$ cat config.mk
export PLATFORM = ihp-sg13g2
export DESIGN_NAME = bus_arbiter
export DESIGN_NICKNAME = d
export VERILOG_FILES = /design/src/rtl/bus_arbiter.sv
export SDC_FILE = /design/constraint.sdc
export NUM_CORES = 1
export LEC_CHECK = 0
export BUFFER_PORTS_ARGS = -buffer_cell sg13g2_buf_2
export CAP_MARGIN = 20
export CORE_MARGIN = 30
export CORE_UTILIZATION = 57
export CTS_CLUSTER_SIZE = 4
export DETAILED_ROUTE_END_ITERATION = 12
export PLACE_DENSITY = 0.8
export SYNTH_ARGS = -nofsm -noshare
export SYNTH_HDL_FRONTEND = slang
export SYNTH_SLANG_ARGS = --single-unit
$ cat constraint.sdc
create_clock -name CLK -period 1.1 [get_ports CLK]
set_input_delay 0.11 -clock CLK [delete_from_list [all_inputs] [get_ports CLK]]
set_output_delay 0.11 -clock CLK [all_outputs]
set_load 0.03 [all_outputs]
$ cat src/rtl/bus_arbiter.sv
// Round-robin owner of the shared serial bus between two masters: grants the bus,
// receives a serial slave ID, holds the connection and inserts a dead cycle on handover.
module bus_arbiter #(
  parameter int SSEL_BITS = 2,
  parameter int TIMEOUT   = 1023
) (
  input  logic                 CLK,
  input  logic                 RST,
  input  logic                 M1_REQ,
  input  logic                 M1_SLAVE_ADDR,
  output logic                 M1_GRANT,
  output logic                 M1_ACK,
  input  logic                 M2_REQ,
  input  logic                 M2_SLAVE_ADDR,
  output logic                 M2_GRANT,
  output logic                 M2_ACK,
  output logic [1:0]           bus_grant,
  output logic [SSEL_BITS-1:0] slave_select,
  output logic                 ERR_INVALID,
  output logic                 ERR_TIMEOUT
);

  localparam logic [1:0] ST_IDLE    = 2'd0;
  localparam logic [1:0] ST_ADDR    = 2'd1;
  localparam logic [1:0] ST_CONNECT = 2'd2;
  localparam logic [1:0] ST_RELEASE = 2'd3;

  localparam int CNT_W = $clog2(SSEL_BITS) + 1;
  localparam int TMO_W = $clog2(TIMEOUT);
  localparam logic [CNT_W-1:0] LAST_BIT = CNT_W'(SSEL_BITS - 1);
  localparam logic [TMO_W-1:0] TMO_LAST = TMO_W'(TIMEOUT - 1);

  // owner / last_owner: 0 = Master 1, 1 = Master 2
  logic [1:0]           state, state_n;
  logic                 owner, owner_n;
  logic                 last_owner, last_owner_n;
  logic [CNT_W-1:0]     bit_cnt, bit_cnt_n;
  logic [TMO_W-1:0]     tmo_cnt, tmo_cnt_n;
  logic [SSEL_BITS-1:0] addr_shift, addr_shift_n;
  logic [SSEL_BITS-1:0] shift_next;
  logic                 owner_req, owner_bit, pick_m2;
  logic                 err_invalid_n, err_timeout_n;
  logic                 active_n, connect_n;

  assign owner_req  = owner ? M2_REQ : M1_REQ;
  assign owner_bit  = owner ? M2_SLAVE_ADDR : M1_SLAVE_ADDR;
  assign shift_next = SSEL_BITS'({addr_shift, owner_bit});
  // On a tie the master that was not served last wins
  assign pick_m2    = M2_REQ && (!M1_REQ || !last_owner);

  always_comb begin
    state_n       = state;
    owner_n       = owner;
    last_owner_n  = last_owner;
    bit_cnt_n     = bit_cnt;
    tmo_cnt_n     = tmo_cnt;
    addr_shift_n  = addr_shift;
    err_invalid_n = 1'b0;
    err_timeout_n = 1'b0;
    case (state)
      ST_IDLE: begin
        if (M1_REQ || M2_REQ) begin
          state_n      = ST_ADDR;
          owner_n      = pick_m2;
          bit_cnt_n    = '0;
          addr_shift_n = '0;
        end
      end
      ST_ADDR: begin
        if (!owner_req) begin
          state_n = ST_RELEASE;
        end else begin
          addr_shift_n = shift_next;
          bit_cnt_n    = bit_cnt + CNT_W'(1);
          if (bit_cnt == LAST_BIT) begin
            if (shift_next != '0) begin
              state_n   = ST_CONNECT;
              tmo_cnt_n = '0;
            end else begin
              state_n       = ST_RELEASE;
              err_invalid_n = 1'b1;
            end
          end
        end
      end
      ST_CONNECT: begin
        // A dropped request takes priority over a coincident timeout
        if (!owner_req) begin
          state_n = ST_RELEASE;
        end else if (tmo_cnt == TMO_LAST) begin
          state_n       = ST_RELEASE;
          err_timeout_n = 1'b1;
        end else begin
          tmo_cnt_n = tmo_cnt + TMO_W'(1);
        end
      end
      ST_RELEASE: begin
        state_n      = ST_IDLE;
        last_owner_n = owner;
      end
      default: state_n = ST_IDLE;
    endcase
  end

  assign connect_n = (state_n == ST_CONNECT);
  assign active_n  = (state_n == ST_ADDR) || connect_n;

  // Outputs are registered from the next state so the mux controls never glitch
  always_ff @(posedge CLK or negedge RST) begin
    if (!RST) begin
      state        <= ST_IDLE;
      owner        <= 1'b0;
      last_owner   <= 1'b1;
      bit_cnt      <= '0;
      tmo_cnt      <= '0;
      addr_shift   <= '0;
      bus_grant    <= 2'd0;
      slave_select <= '0;
      M1_GRANT     <= 1'b0;
      M2_GRANT     <= 1'b0;
      M1_ACK       <= 1'b0;
      M2_ACK       <= 1'b0;
      ERR_INVALID  <= 1'b0;
      ERR_TIMEOUT  <= 1'b0;
    end else begin
      state        <= state_n;
      owner        <= owner_n;
      last_owner   <= last_owner_n;
      bit_cnt      <= bit_cnt_n;
      tmo_cnt      <= tmo_cnt_n;
      addr_shift   <= addr_shift_n;
      bus_grant    <= active_n ? (owner_n ? 2'd2 : 2'd1) : 2'd0;
      slave_select <= connect_n ? addr_shift_n : '0;
      M1_GRANT     <= active_n && !owner_n;
      M2_GRANT     <= active_n && owner_n;
      M1_ACK       <= connect_n && !owner_n;
      M2_ACK       <= connect_n && owner_n;
      ERR_INVALID  <= err_invalid_n;
      ERR_TIMEOUT  <= err_timeout_n;
    end
  end

endmodule

$ cat ihp-sg13g2_excerpts/config.mk
# Excerpt of ihp-sg13g2/config.mk
# A value set with ?= is a default, which the design's own settings replace.
export DONT_USE_CELLS += \
sg13g2_lgcp_1 \
sg13g2_sighold \
sg13g2_slgcp_1 \
sg13g2_dfrbp_2
export IO_PLACER_V ?= Metal2
export IO_PLACER_H ?= Metal3
export MIN_ROUTING_LAYER    ?= Metal2
export MAX_ROUTING_LAYER    ?= Metal5
$ cat ihp-sg13g2_excerpts/tech.lef
# Excerpt of ihp-sg13g2/lef/sg13g2_tech.lef
LAYER Metal1
  TYPE ROUTING ;
  DIRECTION HORIZONTAL ;
  PITCH 0.42 ;
  WIDTH 0.16 ;
END Metal1
LAYER Metal2
  TYPE ROUTING ;
  DIRECTION VERTICAL ;
  PITCH 0.48 ;
  WIDTH 0.20 ;
END Metal2
LAYER Metal3
  TYPE ROUTING ;
  DIRECTION HORIZONTAL ;
  PITCH 0.42 ;
  WIDTH 0.20 ;
END Metal3
LAYER Metal4
  TYPE ROUTING ;
  DIRECTION VERTICAL ;
  PITCH 0.48 ;
  WIDTH 0.20 ;
END Metal4
LAYER Metal5
  TYPE ROUTING ;
  DIRECTION HORIZONTAL ;
  PITCH 0.42 ;
  WIDTH 0.20 ;
END Metal5
# Excerpt of ihp-sg13g2/lef/sg13g2_stdcell.lef
SITE CoreSite
  CLASS CORE ;
  SIZE 0.48 BY 3.78 ;
END CoreSite
$ cat ihp-sg13g2_excerpts/setRC.tcl
# Excerpt of ihp-sg13g2/setRC.tcl
# kohm/um and pF/um, for estimates until the routed wires are extracted.
set_layer_rc -layer Metal2 -resistance 2.53519E-03 -capacitance 1.69121E-04
set_layer_rc -layer Metal3 -resistance 1.54329E-03 -capacitance 1.82832E-04
set_layer_rc -layer Metal4 -resistance 6.31424E-04 -capacitance 1.66454E-04
set_layer_rc -layer Metal5 -resistance 6.84051E-04 -capacitance 8.57431E-05
set_wire_rc -signal -resistance 2.07259E-03 -capacitance 1.73072E-04
set_wire_rc -clock -resistance 2.48603E-03 -capacitance 1.44812E-04
$ cat ihp-sg13g2_excerpts/cells.lib
/* Excerpt of the cell library that the flow read, with its values unchanged. Cells: for some kinds
   of gate, the type with the most instances after synthesis of the first run. Some cells of the
   worst setup path after layout of the first run are included. Some of that path's arcs have their
   delay table, with only the index points near the path's slews and loads. Of an arc's conditions,
   only those that set its delay on the path are kept. Everything else is left out. */
/* ihp-sg13g2/lib/sg13g2_stdcell_typ_1p20V_25C.lib */
library (sg13g2_stdcell_typ_1p20V_25C) {
  delay_model : table_lookup;
  capacitive_load_unit (1,pf);
  leakage_power_unit : "1pW";
  time_unit : "1ns";
  voltage_unit : "1V";
  nom_temperature : 25;
  nom_voltage : 1.2;
  operating_conditions (sg13g2_stdcell_typ_1p20V_25C) {
    process : 1;
    temperature : 25;
    voltage : 1.2;
  }
  lu_table_template (TIMING_DELAY_7x7ds1) {
    variable_1 : input_net_transition;
    variable_2 : total_output_net_capacitance;
  }
  cell (sg13g2_a21o_1) {
    area : 12.7008;
    pin (X) {
      direction : "output";
      function : "((A1*A2)+B1)";
      timing () {
        related_pin : "A1";
        timing_sense : positive_unate;
        timing_type : combinational;
        when : "!B1";
        cell_rise (TIMING_DELAY_7x7ds1) {
          index_1 ("0.0966, 0.174");
          index_2 ("0.001, 0.0234");
          values ( \
            "0.116643, 0.187459", \
            "0.142067, 0.214006" \
          );
        }
      }
    }
    pin (A1) {
      direction : "input";
      capacitance : 0.00271758;
    }
    pin (A2) {
      direction : "input";
      capacitance : 0.00280734;
    }
    pin (B1) {
      direction : "input";
      capacitance : 0.00263163;
    }
  }
  cell (sg13g2_and4_1) {
    area : 14.5152;
    pin (X) {
      direction : "output";
      function : "(A*B*C*D)";
      timing () {
        related_pin : "C";
        timing_sense : positive_unate;
        timing_type : combinational;
        cell_rise (TIMING_DELAY_7x7ds1) {
          index_1 ("0.0186, 0.0966");
          index_2 ("0.001, 0.0234, 0.039");
          values ( \
            "0.135677, 0.218892, 0.264012", \
            "0.163985, 0.247489, 0.292928" \
          );
        }
      }
    }
    pin (A) {
      direction : "input";
      capacitance : 0.00236977;
    }
    pin (B) {
      direction : "input";
      capacitance : 0.00249579;
    }
    pin (C) {
      direction : "input";
      capacitance : 0.00249119;
    }
    pin (D) {
      direction : "input";
      capacitance : 0.00249915;
    }
  }
  cell (sg13g2_dfrbpq_1) {
    area : 48.9888;
    cell_leakage_power : 510.516;
    pin (Q) {
      direction : "output";
      function : "IQ";
    }
    pin (CLK) {
      direction : "input";
      capacitance : 0.00276968;
    }
    pin (D) {
      direction : "input";
      capacitance : 0.00141962;
    }
    pin (RESET_B) {
      direction : "input";
      capacitance : 0.00508666;
    }
    ff (IQ,IQN) {
      clear : "RESET_B'";
      clocked_on : "CLK";
      next_state : "D";
    }
  }
  cell (sg13g2_nand2_1) {
    area : 7.2576;
    cell_leakage_power : 81.2456;
    pin (Y) {
      direction : "output";
      function : "!(A*B)";
    }
    pin (A) {
      direction : "input";
      capacitance : 0.00288593;
    }
    pin (B) {
      direction : "input";
      capacitance : 0.00297812;
    }
  }
  cell (sg13g2_nand4_1) {
    area : 10.8864;
    pin (Y) {
      direction : "output";
      function : "!(A*B*C*D)";
      timing () {
        related_pin : "A";
        timing_sense : negative_unate;
        timing_type : combinational;
        cell_fall (TIMING_DELAY_7x7ds1) {
          index_1 ("0.0186, 0.0966, 0.174");
          index_2 ("0.001, 0.0234");
          values ( \
            "0.0571422, 0.23621", \
            "0.0832838, 0.269501", \
            "0.101703, 0.302745" \
          );
        }
      }
    }
    pin (A) {
      direction : "input";
      capacitance : 0.00287103;
    }
    pin (B) {
      direction : "input";
      capacitance : 0.00301034;
    }
    pin (C) {
      direction : "input";
      capacitance : 0.00302907;
    }
    pin (D) {
      direction : "input";
      capacitance : 0.00299934;
    }
  }
  cell (sg13g2_nor2_1) {
    area : 7.2576;
    cell_leakage_power : 82.9235;
    pin (Y) {
      direction : "output";
      function : "!(A+B)";
    }
    pin (A) {
      direction : "input";
      capacitance : 0.00304068;
    }
    pin (B) {
      direction : "input";
      capacitance : 0.00291906;
    }
  }
  cell (sg13g2_nor2_2) {
    area : 10.8864;
    pin (Y) {
      direction : "output";
      function : "!(A+B)";
      timing () {
        related_pin : "B";
        timing_sense : negative_unate;
        timing_type : combinational;
        cell_rise (TIMING_DELAY_7x7ds1) {
          index_1 ("0.0186, 0.0966");
          index_2 ("0.001, 0.0234, 0.039");
          values ( \
            "0.0310609, 0.0993172, 0.144975", \
            "0.0515849, 0.133242, 0.179925" \
          );
        }
      }
    }
    pin (A) {
      direction : "input";
      capacitance : 0.00580332;
    }
    pin (B) {
      direction : "input";
      capacitance : 0.00560432;
    }
  }
  cell (sg13g2_o21ai_1) {
    area : 9.072;
    cell_leakage_power : 126.64;
    pin (Y) {
      direction : "output";
      function : "!((A1+A2)*B1)";
    }
    pin (A1) {
      direction : "input";
      capacitance : 0.00337155;
    }
    pin (A2) {
      direction : "input";
      capacitance : 0.0033406;
    }
    pin (B1) {
      direction : "input";
      capacitance : 0.00320963;
    }
  }
}
# Use of the excerpt's cells after synthesis of the first run
# synth_cell_usage
cell_type	n	total_area_um2
dfrbpq_1	26	1273.7
o21ai_1	15	136.1
nand2_1	14	101.6
nor2_1	8	58.1
a21o_1	7	88.9
and4_1	3	43.5
nand4_1	2	21.8
nor2_2	1	10.9
other types (20)	62	635.0
all cells	138	2369.6

# Worst setup path after layout of the first run, arc by arc
# With extracted wires. A load is pins plus wire; the timer also models wire resistance, so a delay can differ from the table's value at that load.
# layout_path_start
path_kind	register to register
launch_clk_at_ns	0.1958
# layout_arcs
cell_type	arc	edges	input_wire_delay_ns	in_slew_ns	load_cap_pF	cell_delay_ns	t_out_ns
dfrbpq_2	CLK->Q	rise->rise	0.0000	0.0676	0.0171	0.2163	0.4120
and4_1	C->X	rise->rise	0.0002	0.0475	0.0125	0.1890	0.6012
nand4_1	A->Y	rise->fall	0.0002	0.0735	0.0061	0.1174	0.7187
nor2b_2	B_N->Y	fall->fall	0.0000	0.1104	0.0339	0.1548	0.8736
nor2_2	B->Y	fall->rise	0.0003	0.0694	0.0212	0.1136	0.9874
a21o_1	A1->X	rise->rise	0.0001	0.1077	0.0075	0.1410	1.1285
# layout_capture
arrival_time_ns	1.1287
t_required_ns	1.1798
path_slack_ns	0.0511

==> impl_metrics.tcl, run 1 <==
set metrics [dict create \
    cts-buffers-inserted 5 \
    die_w_um 124 \
    skew_ns 0.00956 \
    peakVddDrop_v 0.00906 \
    tightestPinTransition_ns 0.216 \
    cp_num_buf_inv 0 \
    ys_seq_area_frac 0.538 \
    utilization 0.684 \
    pre_cts_ws_ns 0.0511 \
    crit_chain "and4_1 -> nand4_1 -> nor2b_2 -> nor2_2 -> a21o_1" \
    setup_tns_ns 0 \
    cts_tree "done" \
    synth_area_per_cell_um2 17.2 \
    final.fill_count 189 \
    power_density_mw_per_mm2 1140 \
    syn_area_mm2 0.00237 \
    drcViolationCount 0 \
    mostFrequentLayoutCell "buf_2" \
    path_clk_slew_ns 0.07 \
    end_kind "flop" \
    ys_ff_latch 26 \
    seqPwrFrac 0.599 \
    fp.dieH_um 124 \
    dr.first_iter.drc_count 89 \
    finalCritPeriodShare 0.954 \
    yosys-top-cells-area "dfrbpq_1, o21ai_1, nand2_1" \
    cp.required_ns 1.18 \
    fin_crit_ns 1.05 \
    overflow 0 \
    htree_levels 2 \
    crit_path_max_incr_delay_ns 0.22 \
    grt_util_all_layers 0.0357 \
    synthCells 138 \
    design_area_mm2 0.00264 \
    placed_area_mm2 0.00256 \
    dieArea_mm2 0.0155 \
    max_freq_mhz 953 \
    vias_per_cell 6.36 \
    port_buffers 15 \
    crit_slowest_cell "dfrbpq_2" \
    wl_per_cell_um 24.1 \
    final_cell_mix "buf_2, dfrbpq_1, o21ai_1, buf_1, nand2_1" \
    clock_sinks 26 \
    clockPowerShare 0.093 \
    worstPathArrival_ns 1.13 \
    path_class "reg2reg" \
    finalWirelength_um 4120 \
    switchingPower_mw 0.845 \
    clk_latency_ns 0.20 \
    synth_top_cell_by_area "dfrbpq_1" \
    drv_fanout 0 \
    initial_core_util 0.614 \
    finalSetupViolCount 0 \
    yosysTopAreaCellShare 0.538 \
    vias 1087 \
    p_int_mw 2.17 \
    detail-route-antenna-nets 0 \
    drt-pass1-iter-count 4 \
    n_tap_cell 0 \
    critPathLaunchType "flop" \
    p_leak_nw 88.7 \
    yosysUniqueCellTypes 28 \
    row_count 16 \
    grt_max_degree 9 \
    num_antenna_cells 0 \
    hpwl_um 3210 \
    pin_count 16 \
    clockRootBuffer "buf_2" \
    yosysWarningCount 1 \
    outcome "finished, final reports clean" \
    crit_family "simple AND/OR/NAND/NOR gates" \
    sw_frac_of_total 0.280 \
    nets 177 \
    grt_pass1_vias 998 \
    synthToLayoutAreaGrowth_pct 11.5 \
    min_path_type "in2async" \
    synth_nets 144 \
    gp_congestion 0.510 \
    core-area_mm2 0.00386 \
    slew_viol_final 0 \
    crit_fanout 7 \
    slew-limit-headroom 0.914 \
    clockBufferDepth 2 \
    antenna_found_initial 0 \
    pwr-share-comb 0.308 \
    hold_violations 0 \
    postCtsHoldBufs 0 \
    setup_slack_ns 0.0511 \
    final_layout_size_suffix_gt1_frac 0.216 \
    holdWs_ns 0.129 \
    grt_pass1_wl_um 6230 \
    maxCapViolations 0 \
]
==> repair_timing <==
| action | 4_1_cts | 5_1_grt |
|---|---|---|
| resized for setup | 0 | 8 |
| setup endpoints to repair | 0 | 13 |
| setup buffers | 0 | 1 |
==> state kept, by name, summed over array words and instances, names as in the netlist <==
signal / flops
tmo_cnt: 10
addr_shift: 2
bit_cnt: 2
slave_select: 2
state: 2
ERR_INVALID: 1
ERR_TIMEOUT: 1
M1_ACK: 1
M2_ACK: 1
M2_GRANT: 1
bus_grant: 1
last_owner: 1
owner: 1
==> cells by family (layout without fill, tap and decap cells) <==
group | count (synthesis) | after routing | share of synthesized area
simple gates | 66 | 66 | 0.255
mux | 5 | 5 | 0.0398
compound gates | 30 | 30 | 0.130
buf+inv | 11 | 44 | 0.0375
flops | 26 | 26 | 0.538
==> final cells by class <==
class	count	area, µm²	area share
Multi-Input combinational cell	101	1010	0.384
Timing Repair Buffer	31	254	0.0962
Clock inverter	2	10.9	0.00412
Clock buffer	5	45.4	0.0172
Sequential cell	26	1280	0.486
Inverter	6	32.7	0.0124
==> power by group through the flow <==
| stage | Clock [mW] | Combinational (mW) | Sequential (mW) |
|---|---|---|---|
| floorplan | 0 | 0.619 | 1.84 |
| global placement | 0 | 0.868 | 1.81 |
| detailed placement | 0 | 0.900 | 1.82 |
| CTS | 0.288 | 0.907 | 1.79 |
| global route | 0.315 | 1.02 | 1.83 |
| finish | 0.280 | 0.929 | 1.81 |
==> cells in the mapped netlist, drive strengths merged <==
library cell	count
nor2b	7
mux2	5
inv	6
nand2	15
a21o	7
nand2b	4
and2	7
nor2	9
buf	5
or2	4
nand3b	3
dfrbpq	26
a221oi	1
a21oi	7
nand4	2
nand3	4
nor4	1
o21ai	15
nor3	7
and4	3
==> final timing paths <==
check / from / end / slack, ns / depth (start not counted)
hold reg to reg: tmo_cnt[7]$_DFFE_PN0P_ / tmo_cnt[7]$_DFFE_PN0P_ / 0.31 / 1
setup / recovery: tmo_cnt[6]$_DFFE_PN0P_ / tmo_cnt[4]$_DFFE_PN0P_ / 0.05 / 5
setup reg to reg: tmo_cnt[6]$_DFFE_PN0P_ / tmo_cnt[4]$_DFFE_PN0P_ / 0.05 / 5
min in group CLK: M2_SLAVE_ADDR / ERR_INVALID$_DFF_PN0_ / 0.15 / 3
hold / removal: RST / tmo_cnt[7]$_DFFE_PN0P_ / 0.13 / 1
max in group asynchronous: RST / bus_grant[0]$_DFF_PN0_ / 0.69 / 2
==> through the flow <==
stage,instances,total power [mW]
after detailed placement,163,2.72
final,171,3.02
after floorplan,138,2.46
after CTS,170,2.99
after global routing,171,3.16
after global placement,163,2.68
==> per-layer routing <==
metal,vias to the layer above,wire [µm],global-route usage
Metal1,557,-,-
Metal2,494,2320,0.0965
Metal3,36,1660,0.0516
Metal4,0,137,0
Metal5,-,0,0
(Power assumes the default switching activity.)
==> run 2: changes to the inputs <==
--- a/config.mk
+++ b/config.mk
@@ -8,10 +8,11 @@
 export BUFFER_PORTS_ARGS = -buffer_cell sg13g2_buf_2
 export CAP_MARGIN = 20
 export CORE_MARGIN = 30
-export CORE_UTILIZATION = 57
+export CORE_UTILIZATION = 61
 export CTS_CLUSTER_SIZE = 4
 export DETAILED_ROUTE_END_ITERATION = 12
-export PLACE_DENSITY = 0.8
+export PLACE_DENSITY = 0.85
+export SLEW_MARGIN = 20
 export SYNTH_ARGS = -nofsm -noshare
 export SYNTH_HDL_FRONTEND = slang
 export SYNTH_SLANG_ARGS = --single-unit
==> constraint.sdc (replaced) <==
create_clock -name CLK -period 1.3 [get_ports CLK]
set_input_delay 0.13 -clock CLK [delete_from_list [all_inputs] [get_ports CLK]]
set_output_delay 0.13 -clock CLK [all_outputs]
set_load 0.03 [all_outputs]
==> run 2 against run 1 <==
Against the previous run:
- critical path depth stayed put
- flip-flop and latch count stayed put
- routed wire length is 5.2% lower
- count of clock-buffer cells in the layout stayed put
- cell count is 5.8% lower
- core utilization is 0.35 points lower
- sequential share of layout area is 1.3 points higher
- global-route usage is 0.27 points higher
- register-to-register slack better by 0.04 ns
- die area is 3.4% lower
- sequential power is 15% lower
- total power is 18% lower
==> impl_metrics.tcl, run 2 (synthesized netlist as in run 1, its figures left out) <==
set metrics [dict create \
    drv_fanout 0 \
    clk_latency_ns 0.21 \
    dieArea_mm2 0.0150 \
    maxCapViolations 0 \
    row_count 16 \
    fin_crit_ns 1.20 \
    largest-register "tmo_cnt" \
    core-area_mm2 0.00374 \
    initial_core_util 0.633 \
    end_kind "flop" \
    holdWs_ns 0.136 \
    fin_total_pwr_mw 2.47 \
    finalSetupViolCount 0 \
    peakVddDrop_v 0.00992 \
    vias_per_cell 6.42 \
    gp_congestion 0.501 \
    die_w_um 122 \
    detail-route-antenna-nets 0 \
    htree_levels 2 \
    tightestPinTransition_ns 0.237 \
    hpwl_um 3000 \
    drt-pass1-iter-count 4 \
    fp.dieH_um 122 \
    clockRootBuffer "buf_2" \
    fin_cells 161 \
    largest_reg_flops 10 \
    design_area_mm2 0.00255 \
    min_path_type "in2reg" \
    setup_slack_ns 0.0956 \
    slew_viol_final 0 \
    clockBufferDepth 2 \
    clock_sinks 26 \
    cp.required_ns 1.40 \
    grt_pass1_vias 1019 \
    skew_ns 0.00789 \
    cts-buffers-inserted 5 \
    antenna_found_initial 0 \
    synthToLayoutAreaGrowth_pct 7.58 \
    critPathLaunchType "flop" \
    num_antenna_cells 0 \
    max_freq_mhz 830 \
    worstPathArrival_ns 1.31 \
    dr.first_iter.drc_count 116 \
    multi_input_area_mm2 0.00101 \
    final_layout_size_suffix_gt1_frac 0.174 \
    rsz0062_at_grt "false" \
    slew-limit-headroom 0.906 \
    final_cell_mix "dfrbpq_1, buf_2, o21ai_1" \
    n_tap_cell 0 \
    grt_max_degree 9 \
    finalCritPeriodShare 0.926 \
    utilization 0.681 \
    dp.cells 154 \
    pre_cts_ws_ns 0.130 \
    path_class "reg2reg" \
    power_density_mw_per_mm2 969 \
    drcViolationCount 0 \
    wl_per_cell_um 24.2 \
    vias 1033 \
    port_buffers 15 \
    overflow 0 \
    p_leak_nw 86.9 \
    pin_count 16 \
    crit_fanout 7 \
    outcome "finished, final reports clean" \
    grt_util_all_layers 0.0384 \
    mostFrequentLayoutCell "dfrbpq_1" \
    placed_area_mm2 0.00249 \
    nets 167 \
    final.fill_count 179 \
    regArea_mm2 0.00127 \
    hold_violations 0 \
    grt_pass1_wl_um 6130 \
    path_clk_slew_ns 0.08 \
    finalWirelength_um 3900 \
    cts_tree "done" \
    setup_tns_ns 0 \
]
-- run 2: cell types whose count changed in the layout (fill, tap and decap cells not counted) --
cell,change
dfrbpq_2,-6
buf_2,-1
nor2b_1,+1
nor2b_2,-1
nor2_2,-1
buf_1,-9
dfrbpq_1,+6
nor2_1,+1
-- run 2: final timing paths --
path / startpoint / end / depth (start not counted) / slack [ns]
setup / recovery: tmo_cnt[5]$_DFFE_PN0P_ / slave_select[0]$_DFF_PN0_ / 5 / 0.1
hold / removal: M1_SLAVE_ADDR / ERR_INVALID$_DFF_PN0_ / 3 / 0.14
setup reg to reg: tmo_cnt[5]$_DFFE_PN0P_ / slave_select[0]$_DFF_PN0_ / 5 / 0.1
hold reg to reg: last_owner$_DFFE_PN1P_ / last_owner$_DFFE_PN1P_ / 2 / 0.30
max in group asynchronous: RST / addr_shift[1]$_DFF_PN0_ / 2 / 0.83
min in group asynchronous: RST / M2_ACK$_DFF_PN0_ / 1 / 0.17
-- run 2: layout make-up --
type                            instances  area share
Clock buffer                            5      0.0178
Clock inverter                          2     0.00427
Inverter                                6      0.0128
Multi-Input combinational cell        101       0.395
Sequential cell                        26       0.500
Timing Repair Buffer                   21      0.0705
-- run 2: repair_timing --
action | 4_1_cts | 5_1_grt
setup buffers | 0 | 0
hold buffers | 0 | 0
gates resized for setup | 0 | 0
endpoints found under the setup margin | 0 | 5
-- run 2: layer usage --
layer / GRT usage / routed length, µm / up-vias
Metal1: - / - / 537
Metal5: 0 / 0 / -
Metal4: 0 / 181 / 0
Metal2: 0.106 / 2110 / 464
Metal3: 0.0537 / 1610 / 32
-- run 2: critical path, stage by stage, from the launching register on --
cell	delay, ns
dfrbpq_1	0.25
and4_1	0.21
nand4_1	0.20
nor2b_2	0.18
or2_2	0.17
and2_1	0.09
-- run 2: where the power goes --
group,internal [mW],switching (mW)
registers,1.40,0.144
logic,0.309,0.376
clock network,0.0820,0.163
total,1.79,0.683
==> run 3: changes to the inputs <==
--- a/config.mk
+++ b/config.mk
@@ -11,7 +11,7 @@
 export CORE_UTILIZATION = 61
 export CTS_CLUSTER_SIZE = 4
 export DETAILED_ROUTE_END_ITERATION = 12
-export PLACE_DENSITY = 0.85
+export PLACE_DENSITY = 0.9
 export SLEW_MARGIN = 20
 export SYNTH_ARGS = -nofsm -noshare
 export SYNTH_HDL_FRONTEND = slang
==> run 3 against run 2 <==
Against the previous run:
- via count up 2.6%
- sequential share of layout area about the same
- maximum frequency about the same
- total power up 0.32%
- worst hold slack better by 0.032 ns
- count of clock-buffer cells in the layout unchanged
- clock skew up 0.0080 ns
- critical path type unchanged
==> impl_metrics.tcl, run 3 (synthesized netlist as in run 1, its figures left out) <==
set metrics [dict create \
    n_tap_cell 0 \
    dieArea_mm2 0.0150 \
    outcome "finished, final reports clean" \
    cp.required_ns 1.38 \
    htree_levels 2 \
    cts_tree "done" \
    drv_fanout 0 \
    wl_per_cell_um 24.3 \
    end_kind "flop" \
    fin_total_pwr_mw 2.48 \
    clock_sinks 26 \
    finalSetupViolCount 0 \
    finalWirelength_um 3920 \
    wl_metal3_um 1630 \
    crit_fanout 8 \
    maxCapViolations 0 \
    placed_area_mm2 0.00249 \
    slew-limit-headroom 0.916 \
    hpwl_um 3030 \
    synthToLayoutAreaGrowth_pct 7.66 \
    setup_tns_ns 0 \
    die_w_um 122 \
    vias 1060 \
    clockRootBuffer "buf_2" \
    pin_count 16 \
    antenna_found_initial 0 \
    min_path_type "in2async" \
    hold_violations 0 \
    detail-route-antenna-nets 0 \
    row_count 16 \
    grt_max_degree 9 \
    initial_core_util 0.633 \
    fin_crit_ns 1.20 \
    largest-register "tmo_cnt" \
    vias_per_cell 6.58 \
    port_buffers 15 \
    peakVddDrop_v 0.00411 \
    fp.dieH_um 122 \
    finalCritPeriodShare 0.926 \
    final_cell_mix "dfrbpq_1, buf_2, o21ai_1" \
    drt-metal2-wl_um 2180 \
    max_freq_mhz 831 \
    critPathLaunchType "flop" \
    overflow 0 \
    drt-pass1-iter-count 4 \
    slew_viol_final 0 \
    p_leak_nw 85.8 \
    cts-buffers-inserted 5 \
    gp_congestion 0.514 \
    wl_metal4_um 111 \
    tightestPinTransition_ns 0.211 \
    clockBufferDepth 2 \
    num_antenna_cells 0 \
    largest_reg_flops 10 \
    routed.top_layer "Metal4" \
    grt_pass1_vias 998 \
    worstPathArrival_ns 1.28 \
    core-area_mm2 0.00374 \
    path_clk_slew_ns 0.07 \
    dr.first_iter.drc_count 82 \
    grt_util_all_layers 0.0377 \
    clk_latency_ns 0.21 \
    design_area_mm2 0.00255 \
    rsz0062_at_grt "false" \
    mostFrequentLayoutCell "dfrbpq_1" \
    grt_pass1_wl_um 6200 \
    postCtsHoldBufs 0 \
    power_density_mw_per_mm2 972 \
    nets 167 \
    path_class "reg2reg" \
    drcViolationCount 0 \
    final_layout_size_suffix_gt1_frac 0.180 \
    skew_ns 0.0159 \
    cts.repair.resized 0 \
]
[run 3: cell types whose count changed in the layout (fill, tap and decap cells not counted)]
cell   before  now
buf_2      20   21
buf_1       6    5
[run 3: stage by stage]
step | cells | utilization | hold slack, ns | setup WS [ns]
after floorplan | 138 | - | 0.227 | 0.297
after global placement | 153 | 0.664 | 0.272 | 0.156
after detailed placement | 153 | 0.664 | 0.294 | 0.118
after CTS | 160 | 0.679 | 0.164 | 0.0837
after global routing | 161 | 0.681 | 0.161 | 0.0198
final | 161 | 0.681 | 0.167 | 0.0966
[run 3: what timing repair did]
action                                  4_1_cts  5_1_grt
endpoints found under the setup margin        0        1
hold endpoints to repair                      0        0
setup buffers                                 0        1
[run 3: path summary, 6_finish.rpt]
kind                                              from                   endpoint  slack, ns  cells past startpoint
worst max-delay path                state[1]$_DFF_PN0_  slave_select[0]$_DFF_PN0_        0.1                      5
worst min-delay path                               RST     tmo_cnt[4]$_DFFE_PN0P_       0.17                      1
worst max register to register      state[1]$_DFF_PN0_  slave_select[0]$_DFF_PN0_        0.1                      5
worst min register to register  tmo_cnt[7]$_DFFE_PN0P_     tmo_cnt[7]$_DFFE_PN0P_       0.32                      1
max in group asynchronous                          RST     tmo_cnt[6]$_DFFE_PN0P_       0.85                      2
min in group CLK                         M1_SLAVE_ADDR      ERR_INVALID$_DFF_PN0_       0.17                      3
[run 3: critical path: stages, from the launching register on]
cell      delay [ns]
dfrbpq_1        0.27
nor2b_1         0.23
nand2_2         0.16
nor2b_2         0.17
or2_2           0.16
and2_1          0.09
[run 3: layout make-up]
class                      instances  area (µm²)
multi-input combinational        101        1010
inverter                           6        32.7
clock buffer                       5        45.4
clock inverter                     2        10.9
fill                             188        1190
timing repair buffer              21         181
sequential                        26        1270
[run 3: layer usage]
| layer | vias up | track usage |
|---|---|---|
| Metal1 | 540 | - |
| Metal2 | 486 | 0.105 |
| Metal3 | 34 | 0.0525 |
| Metal4 | 0 | 0 |
| Metal5 | - | 0 |
[run 3: power breakdown]
group	total, mW	switching [mW]	internal [mW]
Clock	0.243	0.161	0.0822
Combinational	0.695	0.385	0.309
Sequential	1.54	0.145	1.40
Total	2.48	0.691	1.79
